$ cat config.mk
export PLATFORM = asap7
export DESIGN_NAME = vga_timing_gen
export DESIGN_NICKNAME = d
export VERILOG_FILES = /design/src/rtl/vga_pkg.sv /design/src/rtl/scroll_accum.sv /design/src/rtl/vga_timing_gen.sv
export SDC_FILE = /design/constraint.sdc
export NUM_CORES = 1
export LEC_CHECK = 0
export BUFFER_PORTS_ARGS = -buffer_cell BUFx2_ASAP7_75t_R
export CORE_ASPECT_RATIO = 1.75
export CORE_MARGIN = 1.5
export CORE_UTILIZATION = 56
export CORNER = TC
export CTS_CLUSTER_DIAMETER = 30
export DETAILED_ROUTE_END_ITERATION = 8
export GPL_ROUTABILITY_DRIVEN = 0
export GPL_TIMING_DRIVEN = 0
export HOLD_SLACK_MARGIN = 15.0
export PLACE_DENSITY = 0.8
export SLEW_MARGIN = 30
export SYNTH_ARGS = -nofsm -noshare
export SYNTH_HDL_FRONTEND = slang
export SYNTH_SLANG_ARGS = --single-unit
$ cat constraint.sdc
# times in ps, capacitances in fF
create_clock -name clk -period 450 [get_ports clk]
set_input_delay 45 -clock clk [delete_from_list [all_inputs] [get_ports clk]]
set_output_delay 45 -clock clk [all_outputs]
set_load 2 [all_outputs]
$ cat src/rtl/vga_pkg.sv
// rtl/vga_pkg.sv - 640x480@60 raster constants and shared colours
package vga_pkg;

  localparam int H_VIS   = 640;
  localparam int H_FP    = 16;
  localparam int H_SYNC  = 96;
  localparam int H_BP    = 48;
  localparam int H_TOTAL = H_VIS + H_FP + H_SYNC + H_BP;

  localparam int V_VIS   = 480;
  localparam int V_FP    = 10;
  localparam int V_SYNC  = 2;
  localparam int V_BP    = 33;
  localparam int V_TOTAL = V_VIS + V_FP + V_SYNC + V_BP;

  localparam int H_SYNC_START = H_VIS + H_FP;
  localparam int H_SYNC_END   = H_SYNC_START + H_SYNC - 1;
  localparam int V_SYNC_START = V_VIS + V_FP;
  localparam int V_SYNC_END   = V_SYNC_START + V_SYNC - 1;

  localparam int XRES = H_VIS;
  localparam int YRES = V_VIS;

  localparam int SCROLL_WRAP = 640;

  localparam logic [23:0] BLACK       = 24'h00_00_00;
  localparam logic [23:0] SKY_COLOR   = 24'h87_ce_eb;
  localparam logic [23:0] CLOUD_COLOR = 24'hff_ff_ff;

endpackage

$ cat src/rtl/scroll_accum.sv
// rtl/scroll_accum.sv - per-frame horizontal scroll offset, signed add modulo WRAP
module scroll_accum
  import vga_pkg::*;
#(
  parameter int WRAP = SCROLL_WRAP
) (
  input  logic       clk,
  input  logic       rst,
  input  logic       update,
  input  logic       enable,
  input  logic [4:0] speed,
  output logic [9:0] xoffset
);

  localparam logic [10:0] WRAP11 = 11'(WRAP);

  logic [10:0] sum;
  logic [9:0]  wrapped;

  // |speed| < WRAP, so a single add or subtract always lands back in range
  always_comb begin
    sum     = {1'b0, xoffset} + {{6{speed[4]}}, speed};
    wrapped = sum[9:0];
    if (sum[10]) begin
      wrapped = 10'(sum + WRAP11);
    end else if (sum >= WRAP11) begin
      wrapped = 10'(sum - WRAP11);
    end
  end

  always_ff @(posedge clk) begin
    if (rst) begin
      xoffset <= '0;
    end else if (update && enable) begin
      xoffset <= wrapped;
    end
  end

endmodule

$ cat src/rtl/vga_timing_gen.sv
// rtl/vga_timing_gen.sv - raster counters, registered sync/blank/rgb decode, scroll offset
module vga_timing_gen
  import vga_pkg::*;
#(
  parameter int          H_VIS       = vga_pkg::H_VIS,
  parameter int          H_FP        = vga_pkg::H_FP,
  parameter int          H_SYNC      = vga_pkg::H_SYNC,
  parameter int          H_BP        = vga_pkg::H_BP,
  parameter int          V_VIS       = vga_pkg::V_VIS,
  parameter int          V_FP        = vga_pkg::V_FP,
  parameter int          V_SYNC      = vga_pkg::V_SYNC,
  parameter int          V_BP        = vga_pkg::V_BP,
  parameter logic [23:0] BG_COLOR    = 24'h00_00_00,
  parameter int          SCROLL_WRAP = vga_pkg::SCROLL_WRAP
) (
  input  logic        clk,
  input  logic        rst,
  input  logic        scroll_en,
  input  logic [4:0]  scroll_speed,
  output logic [9:0]  hcount_out,
  output logic        hsync_out,
  output logic [9:0]  vcount_out,
  output logic        vsync_out,
  output logic        blnk_out,
  output logic [23:0] rgb_out,
  output logic [9:0]  xoffset_out,
  output logic        frame_start
);

  localparam logic [9:0] H_LAST   = 10'(H_VIS + H_FP + H_SYNC + H_BP - 1);
  localparam logic [9:0] V_LAST   = 10'(V_VIS + V_FP + V_SYNC + V_BP - 1);
  localparam logic [9:0] H_VIS10  = 10'(H_VIS);
  localparam logic [9:0] V_VIS10  = 10'(V_VIS);
  localparam logic [9:0] HS_START = 10'(H_VIS + H_FP);
  localparam logic [9:0] HS_END   = 10'(H_VIS + H_FP + H_SYNC - 1);
  localparam logic [9:0] VS_START = 10'(V_VIS + V_FP);
  localparam logic [9:0] VS_END   = 10'(V_VIS + V_FP + V_SYNC - 1);

  logic [9:0] h_nxt;
  logic [9:0] v_nxt;
  logic       blank_nxt;
  logic       scroll_strobe;

  always_comb begin
    h_nxt = hcount_out + 10'd1;
    v_nxt = vcount_out;
    if (hcount_out == H_LAST) begin
      h_nxt = '0;
      v_nxt = (vcount_out == V_LAST) ? 10'd0 : vcount_out + 10'd1;
    end
    blank_nxt = (h_nxt >= H_VIS10) || (v_nxt >= V_VIS10);
  end

  // Decodes use the next-state counters so every output describes the same pixel
  always_ff @(posedge clk) begin
    if (rst) begin
      hcount_out  <= '0;
      vcount_out  <= '0;
      hsync_out   <= 1'b1;
      vsync_out   <= 1'b1;
      blnk_out    <= 1'b0;
      rgb_out     <= BG_COLOR;
      frame_start <= 1'b1;
    end else begin
      hcount_out  <= h_nxt;
      vcount_out  <= v_nxt;
      hsync_out   <= !((h_nxt >= HS_START) && (h_nxt <= HS_END));
      vsync_out   <= !((v_nxt >= VS_START) && (v_nxt <= VS_END));
      blnk_out    <= blank_nxt;
      rgb_out     <= blank_nxt ? 24'h0 : BG_COLOR;
      frame_start <= (h_nxt == 10'd0) && (v_nxt == 10'd0);
    end
  end

  // Last visible pixel: the offset moves once per frame, inside vertical blank
  assign scroll_strobe = (hcount_out == H_LAST) && (vcount_out == V_VIS10 - 10'd1);

  scroll_accum #(
    .WRAP(SCROLL_WRAP)
  ) u_scroll_accum (
    .clk    (clk),
    .rst    (rst),
    .update (scroll_strobe),
    .enable (scroll_en),
    .speed  (scroll_speed),
    .xoffset(xoffset_out)
  );

endmodule

## Word level (Yosys, flattened, before mapping)

Index checks and enable logic that the tools add are counted.

- Register bits after elaboration: 34
- Input port bits: 8
- Output and inout bits: 58
- Logic and storage cells: 37

- Add/sub/neg operators: 5
- Magnitude comparators: 7
- Eq/ne operators: 3
- Muxes and demuxes: 5
- Reduce and logical (&&, ||, !) cells: 10

Operators with widths:

| cell | count |
|---|---|
| $mux W10 | 5 |
| $add A10 B1 Y10 const B | 2 |
| $eq A10 B10 Y1 const B | 2 |
| $ge A10 B10 Y1 const B | 2 |
| $ge A10 B9 Y1 const B | 2 |
| $logic_not A10 Y1 | 2 |
| $add A10 B11 Y11 | 1 |
| $ge A11 B10 Y1 const B | 1 |
| $add A10 B10 Y10 const B | 1 |
| $eq A10 B9 Y1 const B | 1 |
| $le A10 B10 Y1 const B | 1 |
| $le A10 B9 Y1 const B | 1 |
| $sub A10 B10 Y10 const B | 1 |
| $logic_and A1 B1 Y1 | 5 |
| $logic_not A1 Y1 | 2 |
| $logic_or A1 B1 Y1 | 1 |

## Logic depth before layout (Yosys ltp)

Gate-level depths: netlist of the first run.

- Word-level depth: 6
- Gate-level depth with buffers: 9
- Depth with buffers taken out: 9

## Cells and area by module

From an unflattened synthesis of the first run, not the netlist that was laid out.

- Cells, all modules: 333
- Area, all modules: 38.943 µm²

Modules (own cells, without submodules):

| module | instances | cells each | area each (µm²) | sequential area each (µm²) |
|---|---|---|---|---|
| vga_timing_gen | 1 | 205 | 23.780 | 6.998 |
| scroll_accum | 1 | 128 | 15.163 | 2.916 |

## Worst setup path after synthesis of the first run

Ideal clock, no wire load.

- Kind: reg-to-reg
- From: register hcount_out[4]
- To: register u_scroll_accum.xoffset[7]
- Library setup time: 20.0 ps
- Arrival time: 363.9 ps
- Required time: 430.0 ps
- Path slack: 66.1 ps
- Cell stages (with the launch flop): 9
- Buffers on the path: 1
- Clock period less this slack: 383.9 ps
- Path through: DFFHQNx1 -> OR5x1 -> BUFx6f -> OR5x2 -> OR2x2 -> OR3x2 -> AOI211x1 -> AND4x1 -> OA31x2

- Cells in the longest elaborated chain, start to end: 3

Ends and longest elaborated chain:

| item | RTL line | source |
|---|---|---|
| from (decl) | vga_timing_gen.sv:20 | `output logic [9:0] hcount_out,` |
| from (signal assigned) | vga_timing_gen.sv:65 | `hcount_out <= h_nxt;` |
| $eq A10 B10 Y1 | vga_timing_gen.sv:76 | `assign scroll_strobe = (hcount_out == H_LAST) && (vcount_out == V_VIS10 - 10'd1);` |
| $logic_and A1 B1 Y1 | vga_timing_gen.sv:76 |  |
| $logic_and A1 B1 Y1 | scroll_accum.sv:34 | `end else if (update && enable) begin` |
| to (signal assigned) | scroll_accum.sv:35 | `xoffset <= wrapped;` |
| to (decl) | scroll_accum.sv:12 | `output logic [9:0] xoffset` |

No other way between the ends.
A chain may end at the register's enable or synchronous reset.

## Final worst setup path of the first run

Same ends and word-level chain as after synthesis.

==> results.py, run 1 <==
metrics = {
    "grt": {
        "track_usage_pct": 7.77,
        "grt_pass1_vias": 2905,
        "gr-total-overflow": 0,
        "grt_start_max_net_pins": 13,
        "grt_first_pass_wirelength_mm": 1.32,
    },
    "synthesis": {
        "netlist_instances": 339,
        "synth_warnings": 1,
        "synth.distinct_cells": 45,
        "synth_flop_cell": "DFFHQNx1",
        "synthesis.area_um2": 39.6,
        "sequential_share_of_the_synthesized_area_pct": 25.0,
        "synthArstFlopShare_pct": 0,
        "syn-mean-instance-area_um2": 0.117,
        "ys_ff_latch": 34,
    },
    "clock_network": {
        "cts_num_sinks": 34,
        "tritoncts.num_buffers": 5,
        "clock_tree.root_cell": "BUFx4",
        "cts_htree_levels": 2,
        "cts.path.max_buffers": 2,
        "cts_resized": 0,
        "cts_clk_pin_slew_worst_paths_ps": 24,
        "cts_tree": "done",
        "worstSkewPairLatency_ps": 57,
    },
    "power_and_ir_drop": {
        "pwr_density_cell_nw_per_um2": 4530,
        "vdd_drop_max_mv": 1.69,
        "totalPowerFinal_uw": 215,
        "power.static_leakage_nw": 46.2,
    },
    "timing": {
        "finalClockSkew_ps": 3.28,
        "final_max_slew_viol_count": 0,
        "post-route-period-util_pct": 90.5,
        "unrepaired_setup_endpoints_after_global_routing": "false",
        "fin_tns_setup_ps": 0,
        "post-route-worst-setup-slack_ps": 42.7,
        "finalSetupViolations": 0,
        "finalWorstPathRequiredPeriod_ps": 407,
        "finalHoldViolations": 0,
        "fmax_ghz": 2.45,
        "relSlewSlack_pct": 80.5,
        "actual_transition_at_the_worst_max_transition_pin_ps": 62.4,
    },
    "placed_design": {
        "place_worst_setup_slack_ps": 45.1,
        "port_buffers": 39,
        "place_hpwl_um": 682,
    },
    "worst_setup_path": {
        "timing.critical_path.required_ps": 496,
        "arrival_ps": 453,
        "timing.critical_path.cells": "OR5x1, BUFx6f, OR5x2, OR2x2, OR3x2, AOI211x1, AND4x1, OA31x2",
        "critical_path_source_type": "flop",
        "ff2ff_setup_slack_ps": 43,
        "critical_path.max_fanout": 10,
        "critical-path-slowest-cell": "DFFHQNx1",
        "worst_path_largest_cell_delay_ps": 67,
        "criticalPathCategory": "reg -> reg",
        "worstSetupEndpointType": "flop",
    },
    "drt": {
        "drt.antenna.violating_nets": 0,
        "wire_per_inst_um": 1.70,
        "avgViaCountPerCell": 6.17,
        "drcViolationCount": 0,
        "wl_m3_um": 475,
        "first_pass_iters": 3,
        "vias": 3021,
        "dr_iter_0_viols": 57,
        "wirelength_um": 832,
        "route.m4.wl_um": 52,
        "wire_length_on_m2_um": 265,
    },
    "layout": {
        "seqCellArea_um2": 9.91,
        "net_count_of_the_finished_layout": 418,
        "layout-drive-gt1-share_pct": 41.2,
        "filler_cell_count": 416,
        "final_cell_mix": "BUFx2, INVx1, DFFHQNx1",
        "num_antenna_cells": 0,
        "area.growth.synth_to_final_pct": 19.5,
        "multi_input_area_um2": 24.5,
        "layout_commonest_cell": "BUFx2",
    },
    "run_status": {
        "run_status": "completed",
    },
    "floorplan": {
        "fp.coreArea_um2": 68.2,
        "die-height_um": 14.1,
        "fp.dieArea_um2": 132,
        "effective_utilization_at_floorplan_pct": 58.0,
        "die_w_um": 9.36,
        "rows": 40,
        "boundary_pin_count": 66,
    },
    "min_path": {
        "hp-class": "in -> reg",
    },
    "job": {
        "drv.max_cap_violation_count": 0,
    },
}
==> worst paths after layout <==
kind,from,end,depth (start not counted)
worst max-delay path,hcount_out[4],u_scroll_accum.xoffset[7],8
worst min register to register,hcount_out[3],hcount_out[3],2
worst min-delay path,scroll_speed[0],u_scroll_accum.xoffset[0],3
worst max register to register,hcount_out[4],u_scroll_accum.xoffset[7],8
==> metal layers <==
metal  vias up  global-route usage [%]  part of all wire (%)
M2        1570                    13.0                    32
M6           0                       0                     0
M4          43                    2.32                   6.3
M1        1243                       -                     -
M5           0                    2.66                   4.6
M3         165                    19.2                    57
M7           -                       0                     0
==> cell usage after synthesis, types with 3 or more instances <==
master / n / share of area (%)
NAND2x1: 19 / 4.2
OA211x2: 7 / 2.1
DFFHQNx1: 34 / 25
OA21x2: 7 / 1.8
AOI221x1: 3 / 1.5
NAND3x1: 5 / 2.0
BUFx2: 42 / 7.7
OR2x2: 5 / 1.1
AND2x2: 24 / 5.3
OAI21x1: 7 / 2.1
OR5x1: 5 / 1.5
NOR2x1: 15 / 3.3
AND4x1: 3 / 0.77
XNOR2x2: 17 / 6.9
OR3x1: 18 / 4.0
AOI21x1: 3 / 0.88
AND3x1: 18 / 4.0
AO32x1: 3 / 0.88
OA31x2: 3 / 1.7
AO22x1: 6 / 2.0
INVx1: 42 / 4.6
AO21x1: 18 / 4.0
OR4x1: 6 / 1.5
==> stage by stage <==
| step | util (%) | hold WS [ps] | std cells | instance area (um2) |
|---|---|---|---|---|
| after floorplan | - | 67.3 | 362 | 40.6 |
| after global placement | 67.1 | 71.8 | 481 | 45.8 |
| after detailed placement | 67.1 | 73.1 | 481 | 45.8 |
| after CTS | 69.3 | 28.3 | 490 | 47.3 |
| after global routing | 69.3 | 27.5 | 490 | 47.3 |
| final | 69.3 | 29.1 | 490 | 47.3 |
==> what timing repair did <==
item,CTS,global route
hold endpoints to repair,1,0
hold buffers,1,0
setup buffers,0,0
endpoints found under the setup margin,0,0
==> area by class of cell <==
type | count | area share, %
flip-flops and latches | 34 | 21.0
well taps | 80 | 4.93
repair buffers | 40 | 6.16
inverters | 43 | 4.01
plain buffers | 44 | 6.96
clock buffers | 7 | 2.93
tie cells | 24 | 2.22
clock inverters | 1 | 0.154
multi-input cells | 217 | 51.7
==> worst max-delay path: cells and delay by family, from the launching register on <==
kind / cells / cell delay (ps)
buf+inv: 1 / 27
compound gates: 2 / 58
simple gates: 5 / 240
flops: 1 / 67
==> kinds of logic after synthesis <==
family	count (synthesis)	share of synthesized area [%]
simple gates	128	31.3
compound gates	68	21.8
other cells	1	0.110
fa+ha+maj	1	0.515
xor+xnor	20	8.14
flops	34	25.0
buf+inv	87	13.1
==> where the power goes <==
group | total, mW | internal [mW] | switching (mW) | leakage [nW]
registers | 0.0906 | 0.0896 | 0.000977 | 7.45
clock network | 0.101 | 0.0651 | 0.0356 | 2.11
logic | 0.0232 | 0.0105 | 0.0127 | 36.7
==> sequential cells by signal, indices dropped and copies added, names as in the netlist <==
name                    count
u_scroll_accum.xoffset     10
vcount_out                 10
vsync_out                   1
hsync_out                   1
hcount_out                 10
frame_start                 1
blnk_out                    1
Note: power is estimated with default switching activity, not from simulation.
==> inputs of run 2 (changes only) <==
--- a/config.mk
+++ b/config.mk
@@ -8,15 +8,15 @@
 export BUFFER_PORTS_ARGS = -buffer_cell BUFx2_ASAP7_75t_R
 export CORE_ASPECT_RATIO = 1.75
 export CORE_MARGIN = 1.5
-export CORE_UTILIZATION = 56
+export CORE_UTILIZATION = 40
 export CORNER = TC
 export CTS_CLUSTER_DIAMETER = 30
 export DETAILED_ROUTE_END_ITERATION = 8
 export GPL_ROUTABILITY_DRIVEN = 0
 export GPL_TIMING_DRIVEN = 0
 export HOLD_SLACK_MARGIN = 15.0
-export PLACE_DENSITY = 0.8
-export SLEW_MARGIN = 30
+export PLACE_DENSITY = 0.61
+export SLEW_MARGIN = 20
 export SYNTH_ARGS = -nofsm -noshare
 export SYNTH_HDL_FRONTEND = slang
 export SYNTH_SLANG_ARGS = --single-unit
==> results.py, run 2 (synthesized netlist as in run 1, its figures left out) <==
metrics = {
    "power_and_ir_drop": {
        "vdd_drop_max_mv": 0.957,
        "pwr_density_cell_nw_per_um2": 3610,
        "power.static_leakage_nw": 44.8,
    },
    "grt": {
        "track_usage_pct": 6.25,
        "grt_pass1_vias": 2942,
        "grt_start_max_net_pins": 11,
        "gr-total-overflow": 0,
        "grt_first_pass_wirelength_mm": 1.39,
    },
    "timing": {
        "finalWorstPathRequiredPeriod_ps": 409,
        "finalClockSkew_ps": 3.85,
        "post-route-period-util_pct": 90.8,
        "relSlewSlack_pct": 79.6,
        "final_max_slew_viol_count": 0,
        "fin_tns_setup_ps": 0,
        "finalSetupViolations": 0,
        "actual_transition_at_the_worst_max_transition_pin_ps": 65.2,
        "unrepaired_setup_endpoints_after_global_routing": "false",
        "fmax_ghz": 2.45,
        "finalHoldViolations": 0,
    },
    "worst_setup_path": {
        "logic_depth_of_the_worst_path_buffers_included": 8,
        "regToRegStartpoint": "hcount_out[4]",
        "critical_path_source_type": "flop",
        "worstSetupEndpoint": "u_scroll_accum.xoffset[7]",
        "arrival_ps": 453,
        "setup.worst_path.start": "hcount_out[4]",
        "worst_reg2reg_endpoint": "u_scroll_accum.xoffset[7]",
        "timing.critical_path.required_ps": 495,
        "criticalPathCategory": "reg -> reg",
        "critical_path.max_fanout": 10,
        "reg2reg_depth": 8,
        "timing.critical_path.cells": "OR5x1, BUFx6f, OR5x2, OR2x2, OR3x2, AOI211x1, AND4x1, OA31x2",
        "critical_path.top_delay_family": "simple AND/OR/NAND/NOR gates",
        "critical_path.n_buffers_inverters": 1,
        "worst_path_largest_cell_delay_ps": 66,
        "critical-path-slowest-cell": "DFFHQNx1",
        "worstSetupEndpointType": "flop",
        "ff2ff_setup_slack_ps": 41,
    },
    "clock_network": {
        "postCtsHoldBufs": 0,
        "cts_setup_buffers": 0,
        "worstSkewPairLatency_ps": 56,
        "cts_htree_levels": 2,
        "tritoncts.num_buffers": 5,
        "clock_tree.root_cell": "BUFx4",
        "cts_clk_pin_slew_worst_paths_ps": 22,
        "cts_resized": 0,
        "cts.path.max_buffers": 2,
        "cts_tree": "done",
        "cts_num_sinks": 34,
    },
    "floorplan": {
        "rows": 48,
        "fp.dieArea_um2": 170,
        "die_w_um": 10.5,
        "die-height_um": 16.2,
        "effective_utilization_at_floorplan_pct": 40.7,
        "boundary_pin_count": 66,
        "fp.coreArea_um2": 97.3,
    },
    "job": {
        "drv.max_cap_violation_count": 0,
    },
    "drt": {
        "drt.antenna.violating_nets": 0,
        "drcViolationCount": 0,
        "vias": 3070,
        "dr_iter_0_viols": 33,
        "wire_per_inst_um": 1.71,
        "wirelength_um": 863,
        "avgViaCountPerCell": 6.08,
        "first_pass_iters": 4,
    },
    "run_status": {
        "run_status": "completed",
    },
    "min_path": {
        "hp-class": "in -> reg",
    },
    "layout": {
        "layout-drive-gt1-share_pct": 41.1,
        "final_cell_mix": "BUFx2, INVx1, DFFHQNx1",
        "layout_commonest_cell": "BUFx2",
        "filler_cell_count": 552,
        "num_antenna_cells": 0,
        "largestRegisters": "hcount_out x10, u_scroll_accum.xoffset x10, vcount_out x10",
        "area.growth.synth_to_final_pct": 18.6,
        "final_core_utilization_pct": 48.3,
        "net_count_of_the_finished_layout": 417,
    },
    "placed_design": {
        "port_buffers": 39,
        "place_hpwl_um": 714,
    },
}
-- run 2: cell types whose count changed in the layout (fill, tap and decap cells not counted), sizes merged --
cell  delta
BUF      -1
-- run 2: power by group --
group          internal [mW]  switching [mW]  total (mW)  leakage, nW
Clock                 0.0253          0.0306      0.0559        0.810
Sequential            0.0898        0.000975      0.0907         7.45
Combinational         0.0104          0.0127      0.0231         36.6
-- run 2: cell type report --
class | instances | area, um2 | area share, %
plain buffers | 44 | 3.30 | 7.01
clock buffers | 7 | 0.656 | 1.40
flip-flops and latches | 34 | 9.91 | 21.1
well taps | 96 | 2.80 | 5.96
tie cells | 24 | 1.05 | 2.23
clock inverters | 1 | 0.0729 | 0.155
inverters | 43 | 1.90 | 4.03
multi-input cells | 217 | 24.5 | 52.0
repair buffers | 39 | 2.84 | 6.05
-- run 2: per-layer routing --
| metal | vias to the layer above | track usage [%] | routed length [um] |
|---|---|---|---|
| M1 | 1241 | - | - |
| M2 | 1632 | 11.4 | 294 |
| M3 | 153 | 14.3 | 471 |
| M4 | 44 | 2.20 | 58 |
| M5 | 0 | 2.08 | 39 |
| M6 | 0 | 0 | 0 |
| M7 | - | 0 | 0 |
-- run 2: how the worst min path moves through the flow --
stage / start / to / slack [ps] / depth (start not counted)
floorplan: scroll_speed[0] / u_scroll_accum.xoffset[0] / 67 / 2
global placement: hcount_out[3] / hcount_out[3] / 72 / 2
detailed placement: hcount_out[3] / hcount_out[3] / 73 / 2
CTS: rst / vcount_out[1] / 18 / 2
global route: rst / vcount_out[1] / 17 / 2
finish: rst / vcount_out[1] / 18 / 2
-- run 2: per-stage QoR --
stage / power, mW / hold WS (ps) / cells / cell area [um2] / setup slack, ps
finish: 0.170 / 17.9 / 505 / 47.0 / 41.4
global route: 0.175 / 17.4 / 505 / 47.0 / 35.5
CTS: 0.171 / 17.9 / 505 / 47.0 / 45.1
detailed placement: 0.117 / 72.8 / 497 / 46.2 / 44.1
global placement: 0.117 / 72.1 / 497 / 46.2 / 41.9
floorplan: 0.113 / 67.3 / 362 / 40.6 / 66.1
-- run 2: worst register-to-register path, delay by kind of cell (launching register included) --
| kind | cells | stage delay, ps |
|---|---|---|
| compound gates | 2 | 60 |
| simple gates | 5 | 244 |
| flops | 1 | 66 |
| buf+inv | 1 | 28 |
==> inputs of run 3 (changes only) <==
--- a/config.mk
+++ b/config.mk
@@ -6,6 +6,7 @@
 export NUM_CORES = 1
 export LEC_CHECK = 0
 export BUFFER_PORTS_ARGS = -buffer_cell BUFx2_ASAP7_75t_R
+export CAP_MARGIN = 20
 export CORE_ASPECT_RATIO = 1.75
 export CORE_MARGIN = 1.5
 export CORE_UTILIZATION = 40
@@ -15,7 +16,7 @@
 export GPL_ROUTABILITY_DRIVEN = 0
 export GPL_TIMING_DRIVEN = 0
 export HOLD_SLACK_MARGIN = 15.0
-export PLACE_DENSITY = 0.61
+export PLACE_DENSITY = 0.74
 export SLEW_MARGIN = 20
 export SYNTH_ARGS = -nofsm -noshare
 export SYNTH_HDL_FRONTEND = slang
==> results.py, run 3 (synthesized netlist as in run 1, its figures left out) <==
metrics = {
    "drt": {
        "first_pass_iters": 2,
        "route.m4.wl_um": 60,
        "wl_m3_um": 447,
        "vias": 2977,
        "drt.antenna.violating_nets": 0,
        "wire_per_inst_um": 1.63,
        "wire_length_on_m2_um": 284,
        "avgViaCountPerCell": 5.92,
        "wirelength_um": 819,
        "drcViolationCount": 0,
        "dr_iter_0_viols": 37,
    },
    "clock_network": {
        "tritoncts.num_buffers": 5,
        "cts_resized": 0,
        "cts_tree": "done",
        "cts.path.max_buffers": 2,
        "postCtsHoldBufs": 0,
        "cts_clk_pin_slew_worst_paths_ps": 20,
        "worstSkewPairLatency_ps": 54,
        "cts_htree_levels": 2,
        "cts_num_sinks": 34,
        "cts_setup_buffers": 0,
        "clock_tree.root_cell": "BUFx4",
    },
    "layout": {
        "final_cell_mix": "BUFx2, INVx1, DFFHQNx1",
        "largestRegisters": "hcount_out x10, u_scroll_accum.xoffset x10, vcount_out x10",
        "layout-drive-gt1-share_pct": 40.8,
        "multi_input_area_um2": 24.5,
        "area.growth.synth_to_final_pct": 18.4,
        "seqCellArea_um2": 9.91,
        "num_antenna_cells": 0,
        "final_core_utilization_pct": 48.2,
        "filler_cell_count": 558,
        "net_count_of_the_finished_layout": 417,
        "stdcell_count": 503,
        "layout_commonest_cell": "BUFx2",
    },
    "worst_setup_path": {
        "criticalPathCategory": "reg -> reg",
        "critical_path_source_type": "flop",
        "critical_path.max_fanout": 10,
        "timing.critical_path.required_ps": 492,
        "regToRegStartpoint": "hcount_out[4]",
        "reg2reg_depth": 8,
        "arrival_ps": 454,
        "ff2ff_setup_slack_ps": 39,
        "worstSetupEndpointType": "flop",
        "worst_reg2reg_endpoint": "u_scroll_accum.xoffset[7]",
    },
    "placed_design": {
        "port_buffers": 39,
        "place_hpwl_um": 678,
        "post-place-cells": 497,
    },
    "floorplan": {
        "die-height_um": 16.2,
        "rows": 48,
        "boundary_pin_count": 66,
        "fp.coreArea_um2": 97.3,
        "effective_utilization_at_floorplan_pct": 40.7,
        "fp.dieArea_um2": 170,
        "die_w_um": 10.5,
    },
    "grt": {
        "gr-total-overflow": 0,
        "track_usage_pct": 5.92,
        "grt_start_max_net_pins": 11,
        "grt_first_pass_wirelength_mm": 1.35,
        "grt_pass1_vias": 2919,
    },
    "timing": {
        "finalClockSkew_ps": 2.84,
        "whs_ps": 18.2,
        "finalHoldViolations": 0,
        "finalWorstPathRequiredPeriod_ps": 411,
        "post-route-period-util_pct": 91.4,
        "fin_tns_setup_ps": 0,
        "unrepaired_setup_endpoints_after_global_routing": "false",
        "relSlewSlack_pct": 80.6,
        "finalSetupViolations": 0,
        "final_max_slew_viol_count": 0,
        "actual_transition_at_the_worst_max_transition_pin_ps": 62.2,
        "fmax_ghz": 2.43,
    },
    "power_and_ir_drop": {
        "vdd_drop_max_mv": 1.21,
        "power.static_leakage_nw": 44.8,
        "pwr_density_cell_nw_per_um2": 3540,
    },
    "min_path": {
        "worst_hold_startpoint": "rst",
        "hp-class": "in -> reg",
        "hold_end": "hcount_out[9]",
        "min_delay_path_depth": 2,
    },
    "job": {
        "drv.max_cap_violation_count": 0,
    },
    "run_status": {
        "run_status": "completed",
    },
}
==> run 3: cell types whose count changed in the layout (fill, tap and decap cells not counted), sizes merged <==
cell,delta
BUF,-1
INV,-1
==> run 3: routing by layer <==
layer  vias to the layer above  track usage (%)  share of wire (%)
M2                        1565             11.2                 35
M7                           -                0                  0
M4                          36             2.27                7.3
M5                           2             1.41                3.3
M6                           0                0                  0
M3                         135             13.5                 55
M1                        1239                -                  -
==> run 3: cell type report <==
type / count / share of cell area, %
plain buffers: 44 / 7.03
well taps: 96 / 5.97
repair buffers: 39 / 6.07
flip-flops and latches: 34 / 21.2
clock buffers: 6 / 1.34
inverters: 43 / 4.04
tie cells: 24 / 2.24
multi-input cells: 217 / 52.2
==> run 3: stage by stage <==
step	setup WS (ps)	instance area [um2]	total power [mW]
3_5_place_dp	40.4	46.2	0.117
6_report	38.6	46.9	0.166
5_1_grt	30.2	46.9	0.171
4_1_cts	41.6	46.9	0.167
3_3_place_gp	42.3	46.2	0.117
2_1_floorplan	66.1	40.6	0.113
==> run 3: critical path: stages, from the launching register on <==
cell and delay, ps:
DFFHQNx1 67, OR5x1 61, BUFx6f 27, OR5x2 64, OR2x2 32, OR3x2 45, AOI211x1 33, AND4x1 40
OA31x2 27
==> run 3: where the power goes <==
group	leakage [nW]	switching (mW)	internal, mW	total, mW
clock	0.733	0.0279	0.0242	0.0521
sequential	7.45	0.000962	0.0899	0.0909
combinational	36.6	0.0125	0.0104	0.0229
==> run 3: worst max path at each step <==
stage / depth (start not counted) / from / slack [ps] / endpoint
2_1_floorplan: 8 / hcount_out[4] / 66 / u_scroll_accum.xoffset[7]
3_3_place_gp: 8 / hcount_out[4] / 42 / u_scroll_accum.xoffset[7]
3_5_place_dp: 8 / hcount_out[4] / 40 / u_scroll_accum.xoffset[7]
4_1_cts: 8 / hcount_out[4] / 42 / u_scroll_accum.xoffset[7]
5_1_grt: 8 / hcount_out[4] / 30 / u_scroll_accum.xoffset[7]
6_report: 8 / hcount_out[4] / 39 / u_scroll_accum.xoffset[7]
